This design was run with modified .lib files in place of the original ASAP7 PDK's. Gate delays, capacitances and power were changed (see the excerpt below), so these are not the results of the original ASAP7. The PDK's .lef, .gds and wire RC files are unchanged.

$ cat src/rtl/agg_accum.sv
// agg_accum: multi-lane saturating accumulator with rescale, activation and a
// one-entry output register. Each group of cfg_len beats yields one result per
// lane. The result register is refilled on the same cycle it is consumed.
module agg_accum #(
  parameter int CH    = 4,
  parameter int IN_W  = 12,
  parameter int ACC_W = 16,
  parameter int OUT_W = 8,
  parameter int SHIFT = 0,
  parameter int LEN_W = 8
) (
  input  logic                  clk,
  input  logic                  rst,
  input  logic [LEN_W-1:0]      cfg_len,
  input  logic [1:0]            cfg_mode,
  input  logic                  in_valid,
  output logic                  in_ready,
  input  logic [CH*IN_W-1:0]    in_data,
  output logic                  out_valid,
  input  logic                  out_ready,
  output logic [CH*OUT_W-1:0]   out_data,
  output logic [CH-1:0]         out_sign,
  output logic [CH-1:0]         out_ovf
);

  typedef enum logic {S_IDLE, S_ACCUM} state_t;

  localparam logic [1:0] MODE_RELU = 2'd1;
  localparam logic [1:0] MODE_SIGN = 2'd2;

  localparam logic signed [ACC_W-1:0] ACC_MAX = {1'b0, {(ACC_W-1){1'b1}}};
  localparam logic signed [ACC_W-1:0] ACC_MIN = {1'b1, {(ACC_W-1){1'b0}}};
  // Output range expressed at accumulator width so the compare is exact.
  localparam logic signed [ACC_W-1:0] OUT_MAX_A = {{(ACC_W-OUT_W+1){1'b0}}, {(OUT_W-1){1'b1}}};
  localparam logic signed [ACC_W-1:0] OUT_MIN_A = ~OUT_MAX_A;
  localparam logic signed [OUT_W-1:0] OUT_MAX = {1'b0, {(OUT_W-1){1'b1}}};
  localparam logic signed [OUT_W-1:0] OUT_MIN = {1'b1, {(OUT_W-1){1'b0}}};

  // Clamp a one-bit-wider sum back into the accumulator range.
  function automatic logic signed [ACC_W-1:0] sat_acc(input logic signed [ACC_W:0] s);
    if (s[ACC_W] != s[ACC_W-1]) begin
      sat_acc = s[ACC_W] ? ACC_MIN : ACC_MAX;
    end else begin
      sat_acc = s[ACC_W-1:0];
    end
  endfunction

  // Clamp a rescaled accumulator value into the output range.
  function automatic logic signed [OUT_W-1:0] sat_out(input logic signed [ACC_W-1:0] s);
    if (s > OUT_MAX_A) begin
      sat_out = OUT_MAX;
    end else if (s < OUT_MIN_A) begin
      sat_out = OUT_MIN;
    end else begin
      sat_out = s[OUT_W-1:0];
    end
  endfunction

  state_t                   state_q, state_d;
  logic [LEN_W-1:0]         cnt_q, cnt_d;
  logic [LEN_W-1:0]         len_q, len_d;
  logic [1:0]               mode_q, mode_d;
  logic signed [ACC_W-1:0]  acc_q [CH];
  logic signed [ACC_W-1:0]  acc_d [CH];
  logic [CH-1:0]            ovf_acc_q, ovf_acc_d;
  logic                     out_valid_q, out_valid_d;
  logic [CH*OUT_W-1:0]      out_data_q, out_data_d;
  logic [CH-1:0]            out_sign_q, out_sign_d;
  logic [CH-1:0]            out_ovf_q, out_ovf_d;

  logic                     first_beat;
  logic                     in_fire;
  logic                     last_beat;
  logic [LEN_W-1:0]         len_eff;
  logic [1:0]               mode_eff;
  logic signed [ACC_W-1:0]  acc_nxt [CH];
  logic [CH-1:0]            ovf_nxt;
  logic [CH*OUT_W-1:0]      res_data;
  logic [CH-1:0]            res_sign;
  logic [CH-1:0]            res_ovf;

  assign in_ready   = ~out_valid_q | out_ready;
  assign in_fire    = in_valid & in_ready;
  assign first_beat = (state_q == S_IDLE);

  // Configuration is sampled on the opening beat of a group and frozen after.
  assign len_eff   = first_beat ? ((cfg_len == '0) ? LEN_W'(1) : cfg_len) : len_q;
  assign mode_eff  = first_beat ? cfg_mode : mode_q;
  assign last_beat = ({1'b0, cnt_q} + (LEN_W+1)'(1)) == {1'b0, len_eff};

  for (genvar i = 0; i < CH; i++) begin : g_lane
    logic signed [IN_W-1:0]  lane_in;
    logic signed [ACC_W:0]   sum;
    logic                    acc_sat;
    logic signed [ACC_W-1:0] acc_new;
    logic signed [ACC_W-1:0] shifted;
    logic signed [OUT_W-1:0] q;
    logic                    out_sat;
    logic                    acc_neg;
    logic                    acc_pos;

    assign lane_in = in_data[i*IN_W +: IN_W];
    assign sum     = (ACC_W+1)'(acc_q[i]) + (ACC_W+1)'(lane_in);
    assign acc_sat = ~first_beat & (sum[ACC_W] != sum[ACC_W-1]);
    assign acc_new = first_beat ? ACC_W'(lane_in) : sat_acc(sum);
    assign ovf_nxt[i] = first_beat ? 1'b0 : (ovf_acc_q[i] | acc_sat);
    assign acc_nxt[i] = acc_new;

    assign shifted = acc_new >>> SHIFT;
    assign q       = sat_out(shifted);
    assign out_sat = (shifted > OUT_MAX_A) || (shifted < OUT_MIN_A);
    assign acc_neg = acc_new[ACC_W-1];
    assign acc_pos = ~acc_neg;

    assign res_sign[i] = acc_neg;
    assign res_data[i*OUT_W +: OUT_W] =
        (mode_eff == MODE_SIGN)                     ? OUT_W'(acc_pos) :
        ((mode_eff == MODE_RELU) && (shifted < 0))  ? '0 :
                                                      q;
    assign res_ovf[i] = (mode_eff == MODE_SIGN) ? ovf_nxt[i] : (ovf_nxt[i] | out_sat);
  end

  // Next-state: group counting, accumulator update and output register load.
  always_comb begin
    state_d     = state_q;
    cnt_d       = cnt_q;
    len_d       = len_q;
    mode_d      = mode_q;
    acc_d       = acc_q;
    ovf_acc_d   = ovf_acc_q;
    out_valid_d = out_valid_q;
    out_data_d  = out_data_q;
    out_sign_d  = out_sign_q;
    out_ovf_d   = out_ovf_q;

    if (out_valid_q && out_ready) begin
      out_valid_d = 1'b0;
    end

    if (in_fire) begin
      len_d     = len_eff;
      mode_d    = mode_eff;
      acc_d     = acc_nxt;
      ovf_acc_d = ovf_nxt;
      if (last_beat) begin
        cnt_d       = '0;
        state_d     = S_IDLE;
        out_valid_d = 1'b1;
        out_data_d  = res_data;
        out_sign_d  = res_sign;
        out_ovf_d   = res_ovf;
      end else begin
        cnt_d   = cnt_q + LEN_W'(1);
        state_d = S_ACCUM;
      end
    end
  end

  // State registers; reset drops any partial group and any held result.
  always_ff @(posedge clk) begin
    if (rst) begin
      state_q     <= S_IDLE;
      cnt_q       <= '0;
      len_q       <= LEN_W'(1);
      mode_q      <= '0;
      for (int i = 0; i < CH; i++) begin
        acc_q[i] <= '0;
      end
      ovf_acc_q   <= '0;
      out_valid_q <= 1'b0;
      out_data_q  <= '0;
      out_sign_q  <= '0;
      out_ovf_q   <= '0;
    end else begin
      state_q     <= state_d;
      cnt_q       <= cnt_d;
      len_q       <= len_d;
      mode_q      <= mode_d;
      acc_q       <= acc_d;
      ovf_acc_q   <= ovf_acc_d;
      out_valid_q <= out_valid_d;
      out_data_q  <= out_data_d;
      out_sign_q  <= out_sign_d;
      out_ovf_q   <= out_ovf_d;
    end
  end

  assign out_valid = out_valid_q;
  assign out_data  = out_data_q;
  assign out_sign  = out_sign_q;
  assign out_ovf   = out_ovf_q;

endmodule

$ cat config.mk
export PLATFORM = asap7
export DESIGN_NAME = agg_accum
export DESIGN_NICKNAME = d
export VERILOG_FILES = /design/src/rtl/agg_accum.sv
export SDC_FILE = /design/constraint.sdc
export NUM_CORES = 1
export LEC_CHECK = 0
export BUFFER_PORTS_ARGS = -buffer_cell BUFx2_ASAP7_75t_R
export CORE_ASPECT_RATIO = 2
export CORE_MARGIN = 3
export CORE_UTILIZATION = 55
export CORNER = TC
export CTS_CLUSTER_SIZE = 14
export DETAILED_ROUTE_END_ITERATION = 10
export PLACE_DENSITY_LB_ADDON = 0.2
export RECOVER_POWER = 50
export SYNTH_ARGS = -nofsm -noshare
export SYNTH_HDL_FRONTEND = slang
export SYNTH_SLANG_ARGS = --single-unit
export TC_NLDM_LIB_FILES = /design/modified/asap7sc7p5t_AO_RVT_TT_nldm_211120.lib /design/modified/asap7sc7p5t_INVBUF_RVT_TT_nldm_220122.lib /design/modified/asap7sc7p5t_OA_RVT_TT_nldm_211120.lib /design/modified/asap7sc7p5t_SIMPLE_RVT_TT_nldm_211120.lib /design/modified/asap7sc7p5t_SEQ_RVT_TT_nldm_220123.lib
$ cat constraint.sdc
# times in ps, capacitances in fF
create_clock -name clk -period 1160 [get_ports clk]
set_clock_uncertainty 10 [all_clocks]
set_input_delay 116 -clock clk [delete_from_list [all_inputs] [get_ports clk]]
set_output_delay 116 -clock clk [all_outputs]
set_load 5 [all_outputs]
$ cat asap7_excerpts/config.mk
# From asap7/config.mk (excerpt)
# The design's config.mk overrides what is set with ?=.
export DONT_USE_CELLS          = *x1p*_ASAP7* *xp*_ASAP7*
export DONT_USE_CELLS          += SDF* ICG*
export IO_PLACER_H             ?= M4
export IO_PLACER_V             ?= M5
export PLACE_DENSITY ?= 0.60
export MIN_ROUTING_LAYER       ?= M2
export MIN_CLK_ROUTING_LAYER   ?= M4
export MAX_ROUTING_LAYER       ?= M7
$ cat asap7_excerpts/tech.lef
# From asap7/lef/asap7_tech_1x_201209.lef (excerpt)
LAYER M2
  TYPE ROUTING ;
  DIRECTION HORIZONTAL ;
  WIDTH 0.018 ;
  PITCH 0.045 0.036 ;
END M2
LAYER M3
  TYPE ROUTING ;
  DIRECTION VERTICAL ;
  PITCH 0.036 ;
  WIDTH 0.018 ;
END M3
LAYER M4
  TYPE ROUTING ;
  DIRECTION HORIZONTAL ;
  PITCH 0.048 ;
  WIDTH 0.024 ;
END M4
LAYER M5
  TYPE ROUTING ;
  DIRECTION VERTICAL ;
  PITCH 0.048 ;
  WIDTH 0.024 ;
END M5
LAYER M6
  TYPE ROUTING ;
  DIRECTION HORIZONTAL ;
  PITCH 0.064 ;
  WIDTH 0.032 ;
END M6
LAYER M7
  TYPE ROUTING ;
  DIRECTION VERTICAL ;
  PITCH 0.064 ;
  WIDTH 0.032 ;
  TYPE ROUTING ;
  DIRECTION VERTICAL ;
END M7
# From asap7/lef/asap7sc7p5t_28_R_1x_220121a.lef (excerpt)
SITE asap7sc7p5t
  CLASS CORE ;
  SIZE 0.054 BY 0.270 ;
END asap7sc7p5t
$ cat asap7_excerpts/setRC.tcl
# From asap7/setRC.tcl (excerpt)
# Resistance in kohm and capacitance in fF, per um of wire. Final timing uses extracted values instead.
set_layer_rc -layer M2 -resistance 4.62311E-02 -capacitance 1.84542E-01
set_layer_rc -layer M3 -resistance 3.63251E-02 -capacitance 1.53955E-01
set_layer_rc -layer M4 -resistance 2.03083E-02 -capacitance 1.89434E-01
set_layer_rc -layer M5 -resistance 1.93005E-02 -capacitance 1.71593E-01
set_layer_rc -layer M6 -resistance 1.18619E-02 -capacitance 1.76146E-01
set_layer_rc -layer M7 -resistance 1.25311E-02 -capacitance 1.47030E-01
set_wire_rc -signal -resistance 3.23151E-02 -capacitance 1.73323E-01
set_wire_rc -clock -resistance 5.13971E-02 -capacitance 1.44549E-01
$ cat asap7_excerpts/modified/cells.lib
/* Modified .lib (not the original ASAP7 values) */
/* An excerpt, not the whole library; the values are the modified ones that the flow read. It holds,
   for a selection of cell families, the type with the most instances after synthesis of the first
   run. It also covers part of the worst setup path after layout of the first run. Some of that
   path's arcs have their delay table, with only the index points near the path's slews and loads.
   Where several tables fit an arc's edges, the slowest sets its delay; tables that set no delay on
   this path are left out. The other tables are samples, cut to their first index points. Units and
   nominal conditions, the same in each file, are given once. Other cells, attributes and tables are
   omitted. */
/* /design/modified/asap7sc7p5t_AO_RVT_TT_nldm_211120.lib (modified) */
library (asap7sc7p5t_AO_RVT_TT_nldm_211120) {
  delay_model : table_lookup;
  capacitive_load_unit (1,ff);
  leakage_power_unit : "1pW";
  time_unit : "1ps";
  voltage_unit : "1V";
  nom_voltage : 0.7;
  lu_table_template (delay_template_7x7_x1) {
    variable_1 : input_net_transition;
    variable_2 : total_output_net_capacitance;
  }
  cell (AO21x1_ASAP7_75t_R) {
    area : 0.08748;
    leakage_power () {
      value : 70.3731;
    }
    pin (Y) {
      direction : output;
      function : "(A1 * A2) + (B)";
      timing () {
        related_pin : "A1";
        timing_sense : positive_unate;
        timing_type : combinational;
        cell_fall (delay_template_7x7_x1) {
          index_1 ("20, 40");
          index_2 ("1.44, 2.88, 5.76");
          values ( \
            "21.4166, 25.5287, 33.0869", \
            "25.7811, 29.949, 37.5348" \
          );
        }
      }
    }
    pin (A1) {
      direction : input;
      capacitance : 0.639429;
    }
    pin (A2) {
      direction : input;
      capacitance : 0.655523;
    }
    pin (B) {
      direction : input;
      capacitance : 0.656348;
    }
  }
}
/* /design/modified/asap7sc7p5t_INVBUF_RVT_TT_nldm_220122.lib (modified) */
library (asap7sc7p5t_INVBUF_RVT_TT_nldm_211120) {
  lu_table_template (delay_template_7x7_x1) {
    variable_1 : input_net_transition;
    variable_2 : total_output_net_capacitance;
  }
  cell (BUFx2_ASAP7_75t_R) {
    area : 0.0729;
    leakage_power () {
      value : 158.254;
    }
    pin (Y) {
      direction : output;
      function : "A";
      timing () {
        related_pin : "A";
        timing_sense : positive_unate;
        timing_type : combinational;
        cell_rise (delay_template_7x7_x1) {
          index_1 ("5, 10");
          index_2 ("5.76, 11.52");
          values ( \
            "22.0294, 31.6379", \
            "23.5561, 33.1074" \
          );
        }
      }
    }
    pin (A) {
      direction : input;
      capacitance : 0.678534;
    }
  }
  cell (INVx1_ASAP7_75t_R) {
    area : 0.04374;
    leakage_power () {
      value : 45.5313;
    }
    pin (Y) {
      direction : output;
      function : "!A";
      timing () {
        related_pin : "A";
        timing_sense : negative_unate;
        timing_type : combinational;
        cell_rise (delay_template_7x7_x1) {
          index_1 ("5, 10, 20");
          index_2 ("0.72, 1.44");
          values ( \
            "4.07522, 5.80634", \
            "5.13262, 6.85338", \
            "6.83999, 9.00847" \
          );
        }
      }
    }
    pin (A) {
      direction : input;
      capacitance : 0.619928;
    }
  }
}
/* /design/modified/asap7sc7p5t_OA_RVT_TT_nldm_211120.lib (modified) */
library (asap7sc7p5t_OA_RVT_TT_nldm_211120) {
  lu_table_template (delay_template_7x7_x1) {
    variable_1 : input_net_transition;
    variable_2 : total_output_net_capacitance;
  }
  power_lut_template (power_template_7x7_x1) {
    variable_1 : input_transition_time;
    variable_2 : total_output_net_capacitance;
  }
  cell (OA211x2_ASAP7_75t_R) {
    area : 0.11664;
    leakage_power () {
      value : 142.601;
    }
    pin (Y) {
      direction : output;
      function : "(A1 * B * C) + (A2 * B * C)";
      internal_power () {
        related_pin : "C";
        when : "(!A1 * A2 * B)";
        rise_power (power_template_7x7_x1) {
          index_1 ("5, 10");
          index_2 ("1.44, 2.88, 5.76");
          values ( \
            "0.109471, 0.113066, 0.117661", \
            "0.108324, 0.112001, 0.116911" \
          );
        }
      }
    }
    pin (A1) {
      direction : input;
      capacitance : 0.483211;
    }
    pin (A2) {
      direction : input;
      capacitance : 0.511739;
    }
    pin (B) {
      direction : input;
      capacitance : 0.389874;
    }
    pin (C) {
      direction : input;
      capacitance : 0.400409;
    }
  }
  cell (OAI22x1_ASAP7_75t_R) {
    area : 0.1458;
    pin (Y) {
      direction : output;
      function : "(!A1 * !A2) + (!B1 * !B2)";
      timing () {
        related_pin : "B2";
        timing_sense : negative_unate;
        timing_type : combinational;
        when : "(A1 * A2 * !B1)";
        cell_rise (delay_template_7x7_x1) {
          index_1 ("40, 80");
          index_2 ("0.72, 1.44");
          values ( \
            "15.8464, 18.5288", \
            "20.9196, 24.425" \
          );
        }
      }
    }
    pin (A1) {
      direction : input;
      capacitance : 1.05957;
    }
    pin (A2) {
      direction : input;
      capacitance : 1.19612;
    }
    pin (B1) {
      direction : input;
      capacitance : 0.968961;
    }
    pin (B2) {
      direction : input;
      capacitance : 1.11057;
    }
  }
}
/* /design/modified/asap7sc7p5t_SIMPLE_RVT_TT_nldm_211120.lib (modified) */
library (asap7sc7p5t_SIMPLE_RVT_TT_nldm_211120) {
  lu_table_template (delay_template_7x7_x1) {
    variable_1 : input_net_transition;
    variable_2 : total_output_net_capacitance;
  }
  power_lut_template (power_template_7x7_x1) {
    variable_1 : input_transition_time;
    variable_2 : total_output_net_capacitance;
  }
  cell (AND2x2_ASAP7_75t_R) {
    area : 0.08748;
    leakage_power () {
      value : 113.837;
    }
    pin (Y) {
      direction : output;
      function : "(A * B)";
    }
    pin (A) {
      direction : input;
      capacitance : 0.560658;
    }
    pin (B) {
      direction : input;
      capacitance : 0.610534;
    }
  }
  cell (AND3x1_ASAP7_75t_R) {
    area : 0.08748;
    pin (Y) {
      direction : output;
      function : "(A * B * C)";
      timing () {
        related_pin : "A";
        timing_sense : positive_unate;
        timing_type : combinational;
        cell_rise (delay_template_7x7_x1) {
          index_1 ("20, 40");
          index_2 ("1.44, 2.88, 5.76");
          values ( \
            "31.2739, 38.0541, 50.4616", \
            "36.5078, 43.3738, 55.8034" \
          );
        }
      }
    }
    pin (A) {
      direction : input;
      capacitance : 0.684116;
    }
    pin (B) {
      direction : input;
      capacitance : 0.641497;
    }
    pin (C) {
      direction : input;
      capacitance : 0.640656;
    }
  }
  cell (FAx1_ASAP7_75t_R) {
    area : 0.20412;
    pin (CON) {
      direction : output;
      function : "(!A * !B) + (!A * !CI) + (!B * !CI)";
    }
    pin (SN) {
      direction : output;
      function : "(A * B * !CI) + (A * !B * CI) + (!A * B * CI) + (!A * !B * !CI)";
      timing () {
        related_pin : "CI";
        timing_sense : non_unate;
        timing_type : combinational;
        cell_rise (delay_template_7x7_x1) {
          index_1 ("5, 10, 20");
          index_2 ("5.76, 11.52");
          values ( \
            "85.2902, 155.422", \
            "86.379, 156.545", \
            "88.6816, 158.763" \
          );
        }
      }
    }
    pin (A) {
      direction : input;
      capacitance : 1.73561;
    }
    pin (B) {
      direction : input;
      capacitance : 1.89687;
    }
    pin (CI) {
      direction : input;
      capacitance : 1.41974;
    }
  }
  cell (MAJx2_ASAP7_75t_R) {
    area : 0.13122;
    leakage_power () {
      value : 192.708;
    }
    pin (Y) {
      direction : output;
      function : "(A * B) + (A * C) + (B * C)";
    }
    pin (A) {
      direction : input;
      capacitance : 0.567737;
    }
    pin (B) {
      direction : input;
      capacitance : 1.07132;
    }
    pin (C) {
      direction : input;
      capacitance : 0.91106;
    }
  }
  cell (NAND2x1_ASAP7_75t_R) {
    area : 0.08748;
    leakage_power () {
      value : 86.6737;
    }
    pin (Y) {
      direction : output;
      function : "(!A) + (!B)";
      timing () {
        related_pin : "B";
        timing_sense : negative_unate;
        timing_type : combinational;
        cell_fall (delay_template_7x7_x1) {
          index_1 ("20, 40, 80, 160, 320");
          index_2 ("0.72, 1.44, 2.88, 5.76, 11.52");
          values ( \
            "10.1136, 12.9777, 17.5682, 25.7257, 41.9546", \
            "12.7747, 16.7302, 22.9354, 32.4272, 48.8417", \
            "15.8213, 21.174, 29.7202, 42.6206, 62.18", \
            "19.0775, 26.3544, 38.0805, 55.7449, 81.6345", \
            "21.3868, 31.4343, 47.1787, 71.4935, 107.514" \
          );
        }
      }
      internal_power () {
        related_pin : "B";
        rise_power (power_template_7x7_x1) {
          index_1 ("5, 10");
          index_2 ("0.72, 1.44, 2.88");
          values ( \
            "0.164811, 0.171367, 0.176677", \
            "0.158327, 0.163464, 0.169405" \
          );
        }
      }
    }
    pin (A) {
      direction : input;
      capacitance : 1.02979;
    }
    pin (B) {
      direction : input;
      capacitance : 1.02994;
    }
  }
  cell (NOR2x1_ASAP7_75t_R) {
    area : 0.08748;
    leakage_power () {
      value : 50.0583;
    }
    pin (Y) {
      direction : output;
      function : "(!A * !B)";
      timing () {
        related_pin : "A";
        timing_sense : negative_unate;
        timing_type : combinational;
        cell_rise (delay_template_7x7_x1) {
          index_1 ("5, 10");
          index_2 ("0.72, 1.44");
          values ( \
            "7.40693, 9.64603", \
            "8.60691, 10.8637" \
          );
        }
      }
    }
    pin (A) {
      direction : input;
      capacitance : 0.871183;
    }
    pin (B) {
      direction : input;
      capacitance : 0.884947;
    }
  }
  cell (OR3x1_ASAP7_75t_R) {
    area : 0.08748;
    leakage_power () {
      value : 64.2112;
    }
    pin (Y) {
      direction : output;
      function : "(A) + (B) + (C)";
    }
    pin (A) {
      direction : input;
      capacitance : 0.567849;
    }
    pin (B) {
      direction : input;
      capacitance : 0.53094;
    }
    pin (C) {
      direction : input;
      capacitance : 0.531214;
    }
  }
  cell (OR4x1_ASAP7_75t_R) {
    area : 0.10206;
    pin (Y) {
      direction : output;
      function : "(A) + (B) + (C) + (D)";
      timing () {
        related_pin : "D";
        timing_sense : positive_unate;
        timing_type : combinational;
        cell_fall (delay_template_7x7_x1) {
          index_1 ("5, 10, 20, 40");
          index_2 ("0.72, 1.44, 2.88, 5.76");
          values ( \
            "30.4394, 33.8182, 39.2953, 48.4655", \
            "31.2782, 34.6465, 40.1228, 49.2962", \
            "32.8257, 36.2113, 41.687, 50.8546", \
            "35.6578, 39.0336, 44.4815, 53.6463" \
          );
        }
      }
    }
    pin (A) {
      direction : input;
      capacitance : 0.572328;
    }
    pin (B) {
      direction : input;
      capacitance : 0.529781;
    }
    pin (C) {
      direction : input;
      capacitance : 0.525866;
    }
    pin (D) {
      direction : input;
      capacitance : 0.544543;
    }
  }
  cell (XNOR2x2_ASAP7_75t_R) {
    area : 0.16038;
    leakage_power () {
      value : 238.902;
    }
    pin (Y) {
      direction : output;
      function : "(A * B) + (!A * !B)";
    }
    pin (A) {
      direction : input;
      capacitance : 1.19637;
    }
    pin (B) {
      direction : input;
      capacitance : 1.15663;
    }
  }
  cell (XOR2x2_ASAP7_75t_R) {
    area : 0.16038;
    pin (Y) {
      direction : output;
      function : "(A * !B) + (!A * B)";
      timing () {
        related_pin : "B";
        timing_sense : negative_unate;
        timing_type : combinational;
        when : "A";
        cell_fall (delay_template_7x7_x1) {
          index_1 ("10, 20, 40, 80");
          index_2 ("1.44, 2.88");
          values ( \
            "18.8693, 20.9053", \
            "20.335, 22.3687", \
            "22.5985, 24.6323", \
            "25.6911, 27.7447" \
          );
        }
      }
    }
    pin (A) {
      direction : input;
      capacitance : 1.13263;
    }
    pin (B) {
      direction : input;
      capacitance : 1.1956;
    }
  }
}
/* /design/modified/asap7sc7p5t_SEQ_RVT_TT_nldm_220123.lib (modified) */
library (asap7sc7p5t_SEQ_RVT_TT_nldm_220123) {
  lu_table_template (delay_template_7x7) {
    variable_1 : input_net_transition;
    variable_2 : total_output_net_capacitance;
  }
  power_lut_template (passive_power_template_7x1) {
    variable_1 : input_transition_time;
  }
  cell (DFFHQNx1_ASAP7_75t_R) {
    area : 0.2916;
    leakage_power () {
      value : 209.061;
    }
    pin (QN) {
      direction : output;
      function : "IQN";
      timing () {
        related_pin : "CLK";
        timing_sense : non_unate;
        timing_type : rising_edge;
        cell_rise (delay_template_7x7) {
          index_1 ("5, 10");
          index_2 ("0.72, 1.44");
          values ( \
            "31.8822, 35.1958", \
            "33.0557, 36.373" \
          );
        }
      }
    }
    pin (CLK) {
      direction : input;
      capacitance : 0.617157;
      internal_power () {
        when : "(!D * !QN)";
        fall_power (passive_power_template_7x1) {
          index_1 ("5, 10, 20");
          values ( \
            "0.361517, 0.359355, 0.355639" \
          );
        }
      }
    }
    pin (D) {
      direction : input;
      capacitance : 0.726469;
    }
    ff (IQN,IQNN) {
      clocked_on : "CLK";
      next_state : "!D";
    }
  }
}
Results with the modified .lib:
; ---- Word-level counts from Yosys, hierarchy flattened
; Cells that the tools add are included.
[word_totals]
ramBits = 0
wordCells = 112
mem_count = 0
rom_bits = 0
latch_bits = 0
register_bits = 128
[classes]
div = 0
n_eq_ne = 7
mul = 0
n_bitwise = 19
shift = 0
muxes = 44
n_addsub = 6
reduce_logical = 11
order_cmp = 12
[ops]
columns = operator, n
row1 = 2-to-1 mux 16 bit, 12
row2 = 2-to-1 mux 8 bit, 19
row3 = adder 16 x 12 -> 17 bit, 4
row4 = greater-than comparator 16 x 8 -> 1 bit (second input constant), 4
row5 = less-than comparator 16 x 1 -> 1 bit (second input constant), 4
row6 = less-than comparator 16 x 8 -> 1 bit (second input constant), 4
row7 = 2-to-1 mux 1 bit, 12
row8 = adder 8 x 1 -> 9 bit (second input constant), 1
row9 = == test 9 x 8 -> 1 bit, 1
row10 = bitwise OR 1 bit, 9
row11 = adder 8 x 1 -> 8 bit (second input constant), 1
row12 = logical NOT 8 bit, 1
row13 = bitwise AND 1 bit, 5
row14 = logical AND 1 bit, 5
row15 = NOT 1 bit, 5
row16 = logical OR 1 bit, 4
row17 = inequality test 1 bit, 4
row18 = == test 2 x 1 -> 1 bit (second input constant), 1
row19 = == test 2 bit (second input constant), 1
row20 = 2-to-1 mux 2 bit, 1
row21 = AND reduction 2 bit, 1

; ---- Longest topological paths before layout
; Gate-level depths: netlist of the first run.
[depth]
word_depth = 9
ltp_mapped = 22

; ---- Least setup slack after synthesis of the first run
; OpenSTA, ideal clock, no wires.
[synth_path]
path_kind = input to register
start = input in_data[27]
end = register out_data_q[22], in the netlist out_data[22]
t_arrival_ps = 669.1
required_time_ps = 1135.6
cell_stages = 21
path_slack_ps = 466.5
setup_ps = 14.4
cell_sequence = BUFx4f > XOR2x2 > AO211x2 > OR4x1 > AO21x2 > NAND2x2 > AOI21x1 > OR4x1 > AO21x1 > OA21x2 > FAx1 > NAND2x1 > AND2x2 > NAND3x1 > AND3x1 > NAND2x1 > OR5x1 > OA31x2 > OR3x1 > BUFx3 > OAI22x1
[synth_between]
elab_chain_cells = 9
word_cells_on_any_way = 13
[synth_rtl]
columns = element, line_no
row1 = "start, declared", 18  ; input logic [CH*IN_W-1:0] in_data,
row2 = adder 16 x 12 -> 17 bit, 103  ; assign sum = (ACC_W+1)'(acc_q[i]) + (ACC_W+1)'(lane_in);
row3 = 2-to-1 mux 16 bit or inequality test 1 bit (tied branches), "42, 41"
row4 = 2-to-1 mux 16 bit, 41  ; if (s[ACC_W] != s[ACC_W-1]) begin
row5 = 2-to-1 mux 16 bit *, 105  ; assign acc_new = first_beat ? ACC_W'(lane_in) : sat_acc(sum);
row6 = less-than comparator 16 x 8 -> 1 bit, 52  ; end else if (s < OUT_MIN_A) begin
row7 = 2-to-1 mux 8 bit, 52
row8 = 2-to-1 mux 8 bit, 50  ; if (s > OUT_MAX_A) begin
row9 = 2-to-1 mux 8 bit *, 118  ; ((mode_eff == MODE_RELU) && (shifted < 0)) ? '0 :
row10 = 2-to-1 mux 8 bit *, 117  ; (mode_eff == MODE_SIGN) ? OUT_W'(acc_pos) :
row11 = "end signal, assigned", 182  ; out_data_q <= out_data_d;
row12 = "end, declared", 67  ; logic [CH*OUT_W-1:0] out_data_q, out_data_d;
; Mark *: on every way between the ends. The rest lies on a longest branch, timed or not.
; A chain may end at the register's enable or synchronous reset.

; ---- Worst setup path in the final report of the first run
; Ends and elaborated chain as after synthesis.

; ---- The excerpt's cells in the synthesized netlist of the first run
[synth_cell_usage]
columns = cell_type, n, total_area_um2
row1 = INVx1, 182, 7.961
row2 = DFFHQNx1, 128, 37.325
row3 = NAND2x1, 128, 11.197
row4 = AO21x1, 121, 10.585
row5 = OA211x2, 100, 11.664
row6 = AND2x2, 75, 6.561
row7 = BUFx2, 67, 4.884
row8 = OR3x1, 63, 5.511
row9 = NOR2x1, 61, 5.336
row10 = AND3x1, 51, 4.461
row11 = XNOR2x2, 48, 7.698
row12 = OAI22x1, 30, 4.374
row13 = XOR2x2, 27, 4.330
row14 = OR4x1, 18, 1.837
row15 = MAJx2, 17, 2.231
row16 = FAx1, 8, 1.633
row17 = types not in the excerpt (30), 353, 47.429
row18 = all cells, 1477, 175.018

; ---- Cell delays on the worst setup path of the routed design of the first run
; Loads are pin plus wire capacitance. Wire resistance can move a delay away from a plain table lookup.
[layout_path_start]
path_kind = input to register
port_arrival_ps = 116.0
[layout_arcs]
columns = cell_type, arc, edge_in_out, wire_delay_in_ps, in_slew_ps, output_load_fF, cell_delay_ps, t_out_ps
row1 = BUFx2, A -> Y, rise -> rise, 0.1, 0.3, 7.17, 22.5, 138.6
row2 = XOR2x2, B -> Y, rise -> fall, 1.0, 30.7, 1.33, 21.3, 160.9
row3 = AO211x2, B -> Y, fall -> fall, 0.2, 8.0, 0.57, 17.4, 178.5
row4 = OR4x1, D -> Y, fall -> fall, 0.0, 6.3, 2.88, 39.3, 217.8
row5 = AO21x1, A1 -> Y, fall -> fall, 0.3, 24.5, 2.70, 25.9, 244.0
row6 = NAND2x1, B -> Y, fall -> rise, 0.2, 18.4, 6.18, 34.4, 278.7
row7 = AOI21x1, A1 -> Y, rise -> fall, 1.0, 62.3, 1.57, 18.1, 297.7
row8 = OR4x1, D -> Y, fall -> fall, 0.2, 20.4, 0.82, 33.3, 331.2
row9 = AO21x1, A2 -> Y, fall -> fall, 0.1, 12.2, 0.64, 16.1, 347.4
row10 = OA21x2, B -> Y, fall -> fall, 0.0, 7.7, 1.57, 13.0, 360.4
row11 = FAx1, CI -> SN, fall -> rise, 0.2, 8.6, 6.21, 90.9, 451.5
row12 = NAND2x1, B -> Y, rise -> fall, 0.5, 129.3, 5.36, 47.8, 499.8
row13 = AND2x2, B -> Y, fall -> fall, 1.3, 63.5, 5.62, 46.7, 547.8
row14 = NAND3x1, C -> Y, fall -> rise, 0.4, 28.1, 0.86, 22.9, 571.1
row15 = AND3x1, A -> Y, rise -> rise, 0.1, 23.2, 2.98, 39.2, 610.4
row16 = NAND2x1, B -> Y, rise -> fall, 0.4, 34.2, 0.58, 11.3, 622.0
row17 = OR5x1, E -> Y, fall -> fall, 0.0, 12.6, 1.15, 41.2, 663.3
row18 = OA31x2, A3 -> Y, fall -> fall, 0.1, 16.0, 1.84, 19.8, 683.2
row19 = OR3x1, C -> Y, fall -> fall, 0.2, 11.3, 7.61, 45.2, 728.5
row20 = OAI22x1, B2 -> Y, fall -> rise, 1.6, 50.6, 0.77, 17.4, 747.5
[layout_capture]
t_arrival_ps = 747.6
required_time_ps = 1204.5
path_slack_ps = 456.9

Results with the modified .lib:
==> key figures, run 1 <==
Floorplan
  • Core area: 312.5 µm²
  • Die area: 581.2 µm²
  • Row Count: 92
  • Die width: 18.61 µm
  • IO Pins: 104
  • Die height: 31.23 µm
  • Starting Density: 0.5600

Timing
  • Fmax: 1422 MHz
  • Fin crit share: 0.6061
  • Final hold vios: 0
  • WHS: 24.59 ps
  • Min Tclk post-route: 703.1 ps
  • Worst slew margin: 0.2914
  • Setup ws final: 456.9 ps
  • Setup TNS: 0 ps
  • Final Max Tran Viols: 0
  • Measured slew at the worst slew-check pin: 226.8 ps
  • Setup Viol. Count Final: 0
  • RSZ-0062 raised after global routing: no

Yosys
  • Sequential area share after synthesis: 0.2133
  • XOR/XNOR Fraction of Synth Area: 0.06873
  • Mapped Nets: 1547
  • Most common cell in the netlist: INVx1
  • Yosys reg bits: 128
  • Syn Area/Cell: 0.1185 µm²
  • Mapped Area: 175.0 µm²
  • Simple-Gate Fraction of Synth Area: 0.2531
  • Area share of fa/ha/maj cells after synthesis: 0.02208
  • Largest family of logic cells by synthesized area: compound AO/OA/AOI/OAI gates
  • Area fraction of the dominant cell type after synthesis: 0.2133
  • Main synth FF type: DFFHQNx1
  • Compound-Gate Fraction of Synth Area: 0.3658
  • Synth warn: 1
  • Async SR Flop Fraction: 0
  • Area leader, netlist: DFFHQNx1
  • Post-synth cell types: 46
  • Synth Instances: 1477
  • Synth cell count leaders: INVx1 (182), DFFHQNx1 (128), NAND2x1 (128)
  • Synth area leaders: DFFHQNx1 (21%), OA211x2 (6.7%), NAND2x1 (6.4%), AO21x1 (6.0%), INVx1 (4.5%)

Setup path
  • Crit-path max cell delay: 91 ps
  • WP data required: 1205 ps
  • Crit Path Class: primary input to register
  • Register-to-Register Path Depth: 21
  • CP endpoint kind: register
  • Peak fanout along the critical path: 7
  • Crit-path most repeated cell: NAND2x1
  • Critical Path End: out_data[22]$_SDFFE_PP0P_
  • Worst r2r dst: out_data[4]$_SDFFE_PP0P_
  • CP max stage cell: FAx1
  • Crit-path cells: BUFx2, XOR2x2, AO211x2, OR4x1, AO21x1, NAND2x1, AOI21x1, OR4x1, AO21x1, OA21x2, FAx1, NAND2x1, AND2x2, NAND3x1, AND3x1, NAND2x1, OR5x1, OA31x2, OR3x1, OAI22x1
  • R2R setup slack: 468 ps
  • Crit path DAT: 748 ps
  • Startpoint types: primary input
  • RR Startpoint: acc_q[51]$_SDFFE_PP0P_
  • CP startpoint: in_data[27]

Layout
  • Layout cell share with drive strength beyond 1: 0.3450
  • Fillers: 1725
  • Inserted Diodes: 0
  • Layout area overhead: 9.480%
  • Multi-input logic area: 124.1 µm²
  • Seq. cell area: 37.32 µm²
  • Nets: 1602
  • Cell area after layout: 191.6 µm²

Power
  • Leakage: 133.0 nW
  • Max VDD drop: 0.001234 V
  • Pwr dens: 2730 nW/µm²

Routing
  • Wirelength per Cell: 2.541 µm
  • Vias: 13.87k
  • Iteration-0 DRC count of the detailed router: 283
  • Drt pass-1 iters: 4
  • Routed wire length: 4.393 mm
  • Vias per Instance: 8.022
  • Post-route DRC: 0
  • Remaining antenna violation count: 0

CTS
  • Clock network latency to the later pin of the worst-skew pair: 78 ps
  • CTS Hold Bufs: 0
  • CTS tree: built
  • Clk root buf: BUFx8
  • Worst-path clk slew: 12 ps
  • CTS sink count: 128
  • Clock tree buffer depth: 2
  • H-Tree Depth: 4
  • Setup repair bufs after CTS: 0
  • Post_cts resized: 0
  • CTS Buf Count: 17

Flow run
  • Maxcap violations: 0

Place
  • Post-DP HPWL: 3.319 mm
  • DP Area: 182.9 µm²
  • RD Place Congestion: 0.5822
  • Place WS: 397.4 ps
  • Port-buffer cells: 103

Global route
  • First-pass GRT wire length: 6.649 mm
  • Largest net degree at the start of global routing: 75
  • Vias in the first global route: 12.89k
  • GRT Overall Usage: 0.08890
  • GR Overflow Total: 0

Min path
  • Hold Crit Class: register to register

Run status
  • Status: completed
state kept, by name (all words and copies together) (netlist names):
register	count
cnt_q	8
out_valid	1
ovf_acc_q	4
state_q	1
acc_q	64
mode_q	2
len_q	8
out_ovf	4
out_data	32
out_sign	4
power by group:
part / internal [mW] / total [mW] / switching (mW)
sequential: 0.0900 / 0.103 / 0.0134
combinational: 0.0897 / 0.213 / 0.124
clock: 0.122 / 0.206 / 0.0845
area by class of cell:
class,instances,share of cell area
clock buffer,20,0.03455
clock inverter,12,0.01195
inverter,182,0.04155
multi-input combinational,1094,0.6475
sequential,128,0.1948
tap,184,0.02800
timing repair buffer,109,0.04170
kinds of logic after synthesis:
| logic type | count (synthesis) |
|---|---|
| and+or+nand+nor | 477 |
| xor gates and xnor gates | 75 |
| adders and majority gates | 25 |
| DFF | 128 |
| AOI/OAI and AO/OA | 517 |
| buffers and inverters | 255 |
layout by cell type (no fill, tap or decap), types with 7 or more instances in the layout:
cell type,instances
INVx1,185
NAND2x1,130
DFFHQNx1,128
AO21x1,122
BUFx2,106
OA211x2,100
AND2x2,75
OR3x1,63
NOR2x1,61
OA21x2,52
AND3x1,52
XNOR2x2,48
AOI21x1,45
OAI21x1,31
OAI22x1,30
OR2x2,29
XOR2x2,27
AO221x1,26
AOI211x1,24
OR4x1,18
AO22x1,18
MAJx2,17
BUFx16f,16
AND4x1,15
OA31x2,13
AO211x2,12
AOI22x1,11
NOR3x1,11
AO32x1,9
FAx1,8
OR5x1,7
layer usage:
layer | vias up | global-route usage | wire [µm]
M1 | 5374 | - | -
M2 | 7622 | 0.1683 | 1423
M3 | 772 | 0.2063 | 2392
M4 | 102 | 0.02730 | 447
M5 | 0 | 0.02359 | 131
M6 | 0 | 0 | 0
M7 | - | 0 | 0
worst min-delay path by stage:
stage | from | endpoint | slack (ps) | depth (start not counted)
2_1_floorplan | out_data[25]$_SDFFE_PP0P_ | out_data[25]$_SDFFE_PP0P_ | 24 | 1
3_3_place_gp | out_data[12]$_SDFFE_PP0P_ | out_data[12]$_SDFFE_PP0P_ | 25 | 1
3_5_place_dp | out_data[12]$_SDFFE_PP0P_ | out_data[12]$_SDFFE_PP0P_ | 25 | 1
4_1_cts | out_data[12]$_SDFFE_PP0P_ | out_data[12]$_SDFFE_PP0P_ | 25 | 1
5_1_grt | out_data[18]$_SDFFE_PP0P_ | out_data[18]$_SDFFE_PP0P_ | 26 | 1
6_report | out_data[12]$_SDFFE_PP0P_ | out_data[12]$_SDFFE_PP0P_ | 25 | 1
worst max-delay path, delay by kind of cell:
| kind | cells | cell delay [ps] |
|---|---|---|
| simple gates | 10 | 361 |
| fa+ha+maj | 1 | 91 |
| buf+inv | 1 | 22 |
| xor+xnor | 1 | 21 |
| compound gates | 7 | 128 |
metrics by stage:
| stage | utilization | instances | power (mW) |
|---|---|---|---|
| 6_report | 0.6131 | 1729 | 0.5230 |
| 5_1_grt | 0.6131 | 1729 | 0.5366 |
| 2_1_floorplan | - | 1477 | 0.2901 |
| 4_1_cts | 0.6137 | 1729 | 0.5223 |
| 3_3_place_gp | 0.5852 | 1697 | 0.3154 |
| 3_5_place_dp | 0.5852 | 1697 | 0.3165 |
Power figures use the tool's default switching activity.
==> inputs of run 2 (changes only) <==
ABC_AREA = 1   (was default)
clock period = 650 ps   (was 1160 ps; I/O delays follow)
Results with the modified .lib:
==> key figures, run 2 <==
Timing
  • Setup Viol. Count Final: 0
  • Fin crit share: 0.8365
  • Setup TNS: 0 ps
  • Min Tclk post-route: 543.7 ps
  • Fmax: 1839 MHz
  • Final Max Tran Viols: 45
  • Final hold vios: 0
  • Measured slew at the worst slew-check pin: 333.0 ps
  • Worst slew margin: -0.04068
  • RSZ-0062 raised after global routing: no

CTS
  • Worst-path clk slew: 11 ps
  • CTS Buf Count: 17
  • CTS Hold Bufs: 0
  • H-Tree Depth: 4
  • Setup repair bufs after CTS: 0
  • Clock network latency to the later pin of the worst-skew pair: 75 ps
  • Clk root buf: BUFx8
  • CTS tree: built
  • Clock tree buffer depth: 2
  • CTS sink count: 128
  • Post_cts resized: 0

Layout
  • Cell area after layout: 185.1 µm²
  • Max FFs per register: 64
  • Nets: 1769
  • Inserted Diodes: 0
  • Most frequent cells in the layout: INVx1 (428), NOR2x1 (268), OAI21x1 (193), AO21x1 (136), DFFHQNx1 (128)
  • Commonest non-fill, non-tap cell in the layout: INVx1
  • Fillers: 1816
  • Biggest register: acc_q
  • Layout cell share with drive strength beyond 1: 0.1993
  • Layout area overhead: 9.385%

Floorplan
  • Die area: 566.8 µm²
  • Row Count: 90
  • Starting Density: 0.5630
  • Die width: 18.40 µm
  • IO Pins: 104
  • Die height: 30.80 µm
  • Core area: 300.5 µm²

Global route
  • Largest net degree at the start of global routing: 60
  • GR Overflow Total: 0
  • GRT Overall Usage: 0.08262
  • First-pass GRT wire length: 6.087 mm
  • Vias in the first global route: 12.33k

Power
  • Gate power share: 0.409
  • P_sw: 0.3646 mW
  • Cell-internal power: 0.4529 mW
  • Max VDD drop: 0.002068 V
  • Sequential Power Share: 0.213
  • Design Power: 0.8177 mW
  • Leakage: 126.7 nW
  • Pwr dens: 4418 nW/µm²
  • Switching share of power: 0.4459
  • Clock power share: 0.378

Run status
  • Failing checks: max-slew violations
  • Status: complete, but fails checks

Routing
  • DR WL M3: 2.166 mm
  • Vias per Instance: 6.620
  • Routed wire length: 3.848 mm
  • Wirelength per Cell: 2.035 µm
  • Remaining antenna violation count: 0
  • Vias: 12.52k
  • Drt pass-1 iters: 5
  • Wl on M2: 1.220 mm
  • Post-route DRC: 0
  • Iteration-0 DRC count of the detailed router: 130
  • M4 Wirelength: 345 µm

Yosys
  • Sequential area share after synthesis: 0.2206
  • Most common cell in the netlist: INVx1
  • Mapped Nets: 1685
  • Async SR Flop Fraction: 0
  • Post-synth cell types: 38
  • Mapped Area: 169.2 µm²
  • Synth warn: 1
  • Synth area leaders: DFFHQNx1 (22%), NOR2x1 (14%), OAI21x1 (13%), INVx1 (11%), AO21x1 (7.0%)
  • Synth Instances: 1615
  • Syn Area/Cell: 0.1048 µm²
  • Main synth FF type: DFFHQNx1
  • Synth cell count leaders: INVx1 (423), NOR2x1 (267), OAI21x1 (193)
  • Area leader, netlist: DFFHQNx1
  • Yosys reg bits: 128
  • Area fraction of the dominant cell type after synthesis: 0.2206

Place
  • DP Area: 179.0 µm²
  • RD Place Congestion: 0.5792
  • Port-buffer cells: 103
  • Post-DP HPWL: 3.061 mm

Setup path
  • Peak fanout along the critical path: 44
  • WP data required: 702 ps
  • CP endpoint kind: register
  • Startpoint types: register
  • Crit Path Class: register to register
  • Crit path DAT: 596 ps

Flow run
  • Maxcap violations: 0

Min path
  • Hold Crit Class: primary input to register
-- run 2: path summary, 6_finish.rpt --
check                           start                  endpoint  slack [ps]  depth (start not counted)
max reg2reg      out_valid$_SDFF_PP0_     cnt_q[0]$_SDFFE_PP0P_         106                          6
min                       in_data[36]     acc_q[0]$_SDFFE_PP0P_          14                          3
min reg2reg  out_sign[3]$_SDFFE_PP0P_  out_sign[3]$_SDFFE_PP0P_          25                          1
max              out_valid$_SDFF_PP0_     cnt_q[0]$_SDFFE_PP0P_         106                          6
-- run 2: cells by family (layout without fill, tap and decap cells) --
kind of cell / count (synthesis) / in the layout / share of synthesized area
XOR/XNOR: 74 / 74 / 0.07023
AND/OR/NAND/NOR: 396 / 396 / 0.2186
AO/OA/AOI/OAI: 532 / 532 / 0.3454
buffers and inverters: 474 / 570 / 0.1331
flip-flops: 128 / 128 / 0.2206
adder cells (fa/ha/maj): 11 / 11 / 0.01198
-- run 2: through the flow --
stage / util / std cells / hold slack, ps / setup slack (ps)
after global routing: 0.6159 / 1891 / 12.35 / 84.37
after detailed placement: 0.5955 / 1860 / 25.19 / 132.6
after CTS: 0.6165 / 1891 / 9.053 / 172.6
final: 0.6159 / 1891 / 13.60 / 106.3
after global placement: 0.5955 / 1860 / 25.07 / 137.0
after floorplan: - / 1615 / 23.95 / 176.6
-- run 2: routing by layer --
layer / up-vias / GRT usage / part of all wire
M3: 519 / 0.1955 / 0.56
M6: 0 / 0 / 0
M1: 5183 / - / -
M2: 6724 / 0.1474 / 0.32
M4: 90 / 0.03050 / 0.090
M5: 2 / 0.02136 / 0.030
M7: - / 0 / 0
-- run 2: worst max-delay path, stage by stage (launching register included) --
cell and delay [ps]:
DFFHQNx1 36, INVx1 9, AO21x1 141, INVx1 147
BUFx2 97, AO21x1 31, OA211x2 25
-- run 2: final cells by class --
| type | instances | area [µm²] | share of cell area |
|---|---|---|---|
| Inverter | 430 | 18.91 | 0.1022 |
| Multi-Input combinational cell | 1013 | 109.3 | 0.5905 |
| Timing Repair Buffer | 109 | 8.004 | 0.04325 |
| Tap cell | 180 | 5.249 | 0.02836 |
| Clock inverter | 12 | 0.7582 | 0.004097 |
| Sequential cell | 128 | 37.32 | 0.2017 |
| Clock buffer | 19 | 5.540 | 0.02994 |
-- run 2: power groups by stage --
stage / Sequential, mW / Combinational, mW / Clock [mW]
6_report: 0.174 / 0.334 / 0.309
3_3_place_gp: 0.177 / 0.331 / 0
4_1_cts: 0.174 / 0.335 / 0.313
3_5_place_dp: 0.178 / 0.333 / 0
5_1_grt: 0.175 / 0.352 / 0.320
2_1_floorplan: 0.175 / 0.295 / 0
==> inputs of run 3 (changes only) <==
ABC_AREA = 0   (was 1)
clock period = 450 ps   (was 650 ps; I/O delays follow)
Results with the modified .lib:
==> key figures, run 3 (synthesis gave the netlist of run 1 again) <==
Timing
  • Setup Viol. Count Final: 70
  • Worst slew margin: 0.5320
  • Min Tclk post-route: 553.0 ps
  • RSZ-0062 raised after global routing: yes
  • Measured slew at the worst slew-check pin: 149.7 ps
  • Fin crit share: 1.229
  • Final hold vios: 0
  • Setup ws final: -103.0 ps
  • Final Max Tran Viols: 0
  • Fmax: 1808 MHz

Floorplan
  • Die width: 18.61 µm
  • Starting Density: 0.5600
  • Row Count: 92
  • Core area: 312.5 µm²
  • Die height: 31.23 µm
  • Die area: 581.2 µm²
  • IO Pins: 104

Setup path
  • Startpoint types: register
  • Crit-path max cell delay: 43 ps
  • WP data required: 497 ps
  • Peak fanout along the critical path: 6
  • Crit-path cells: XNOR2x2, OA211x2, AND4x1, OAI21x1, OAI21x1, NAND2x2, AND4x1, OA21x2, AO21x1, FAx1, BUFx3, OR2x6, AND2x4, NAND2x2, NOR2x1, AND3x1, OR3x1, NAND2x1, OR5x1, OR4x1, AO21x2, OAI22x1
  • CP max stage cell: DFFHQNx1
  • CP endpoint kind: register
  • Crit Path Class: register to register
  • Crit path buf inv count: 1
  • Crit path DAT: 600 ps
  • Delay-heaviest family, CP: simple AND/OR/NAND/NOR gates

Routing
  • Vias per Instance: 7.461
  • Drt pass-1 iters: 4
  • Routed wire length: 4.790 mm
  • Wirelength per Cell: 2.321 µm
  • Remaining antenna violation count: 0
  • Post-route DRC: 0
  • Iteration-0 DRC count of the detailed router: 286
  • Vias: 15.40k

CTS
  • Clk root buf: BUFx8
  • Clock tree buffer depth: 2
  • Clock network latency to the later pin of the worst-skew pair: 74 ps
  • CTS Buf Count: 17
  • H-Tree Depth: 4
  • CTS tree: built
  • CTS sink count: 128
  • Worst-path clk slew: 12 ps

Place
  • Port-buffer cells: 103
  • Cell total after placement: 1985
  • Post-DP HPWL: 3.648 mm
  • RD Place Congestion: 0.5773

Global route
  • GR Overflow Total: 0
  • GRT Overall Usage: 0.09762
  • Largest net degree at the start of global routing: 92
  • Vias in the first global route: 14.81k
  • First-pass GRT wire length: 7.350 mm

Layout
  • Inserted Diodes: 0
  • Seq. cell area: 37.35 µm²
  • Nets: 1937
  • Multi-input logic area: 127.5 µm²
  • Fillers: 1638
  • Layout area overhead: 29.11%
  • Max FFs per register: 64
  • Biggest register: acc_q
  • Most frequent cells in the layout: BUFx3 (310), INVx1 (178), DFFHQNx1 (126), NAND2x1 (120), AO21x1 (117)
  • Post-Layout Cell Count: 2064
  • Finished Core Util: 0.7230
  • Commonest non-fill, non-tap cell in the layout: BUFx3
  • Layout cell share with drive strength beyond 1: 0.4883

Power
  • Design Power: 1.550 mW
  • Max VDD drop: 0.003397 V
  • Pwr dens: 6858 nW/µm²
  • Leakage: 188.4 nW

Flow run
  • Maxcap violations: 0

Run status
  • Failing checks: negative setup slack
  • Status: complete, but fails checks

Min path
  • Hold Crit Class: primary input to register
run 3: layout make-up:
type / count / area share
clock inverter: 12 / 0.01136
clock buffer: 20 / 0.02787
timing repair buffer: 444 / 0.1722
sequential: 128 / 0.1653
inverter: 182 / 0.03549
multi-input combinational: 1094 / 0.5641
tap: 184 / 0.02374
run 3: metal layers:
metal  vias to the layer above  wire length [µm]  global-route usage
M7                           -                 2           0.0004789
M6                           2                 4           0.0007365
M5                           2               163             0.02651
M4                         130               461             0.02744
M3                         824              2671              0.2328
M2                        8402              1487              0.1785
M1                        6040                 -                   -
run 3: where the power goes:
part	total, mW	switching (mW)	internal (mW)
Sequential	0.252	0.0203	0.232
Combinational	0.768	0.391	0.376
Clock	0.530	0.228	0.302
Total	1.55	0.640	0.910
run 3: worst reg2reg max path, delay by kind of cell, from the launching register on:
family / cells / stage delay (ps)
flops: 1 / 43
fa+ha+maj: 1 / 37
compound gates: 7 / 133
buf+inv: 1 / 24
xor+xnor: 1 / 28
simple gates: 12 / 264
run 3: final timing paths:
| check | slack [ps] | to | cells after the start | start |
|---|---|---|---|---|
| setup / recovery | -103 | out_data[27]$_SDFFE_PP0P_ | 22 | acc_q[3]$_SDFFE_PP0P_ |
| hold / removal | 5 | len_q[4]$_SDFFE_PP0P_ | 3 | cfg_len[4] |
| setup reg to reg | -103 | out_data[27]$_SDFFE_PP0P_ | 22 | acc_q[3]$_SDFFE_PP0P_ |
| hold reg to reg | 25 | out_data[13]$_SDFFE_PP0P_ | 1 | out_data[13]$_SDFFE_PP0P_ |
run 3: metrics by stage:
stage	area (µm²)	hold WS, ps	TNS [ps]	setup WS (ps)
2_1_floorplan	176.8	23.61	-4741	-133.6
3_3_place_gp	209.9	24.40	-5015	-127.0
3_5_place_dp	209.9	24.68	-5296	-133.0
4_1_cts	223.8	0.05413	-3451	-99.05
5_1_grt	226.0	2.915	-4560	-116.4
6_report	226.0	5.461	-3666	-103.0
run 3: timing repair:
item | CTS | global route
pin swaps | 61 | 58
hold buffers | 5 | 0
endpoints found under the hold margin | 5 | 0
gates resized for setup | 38 | 29
endpoints found under the setup margin | 69 | 80
setup buffers | 30 | 24
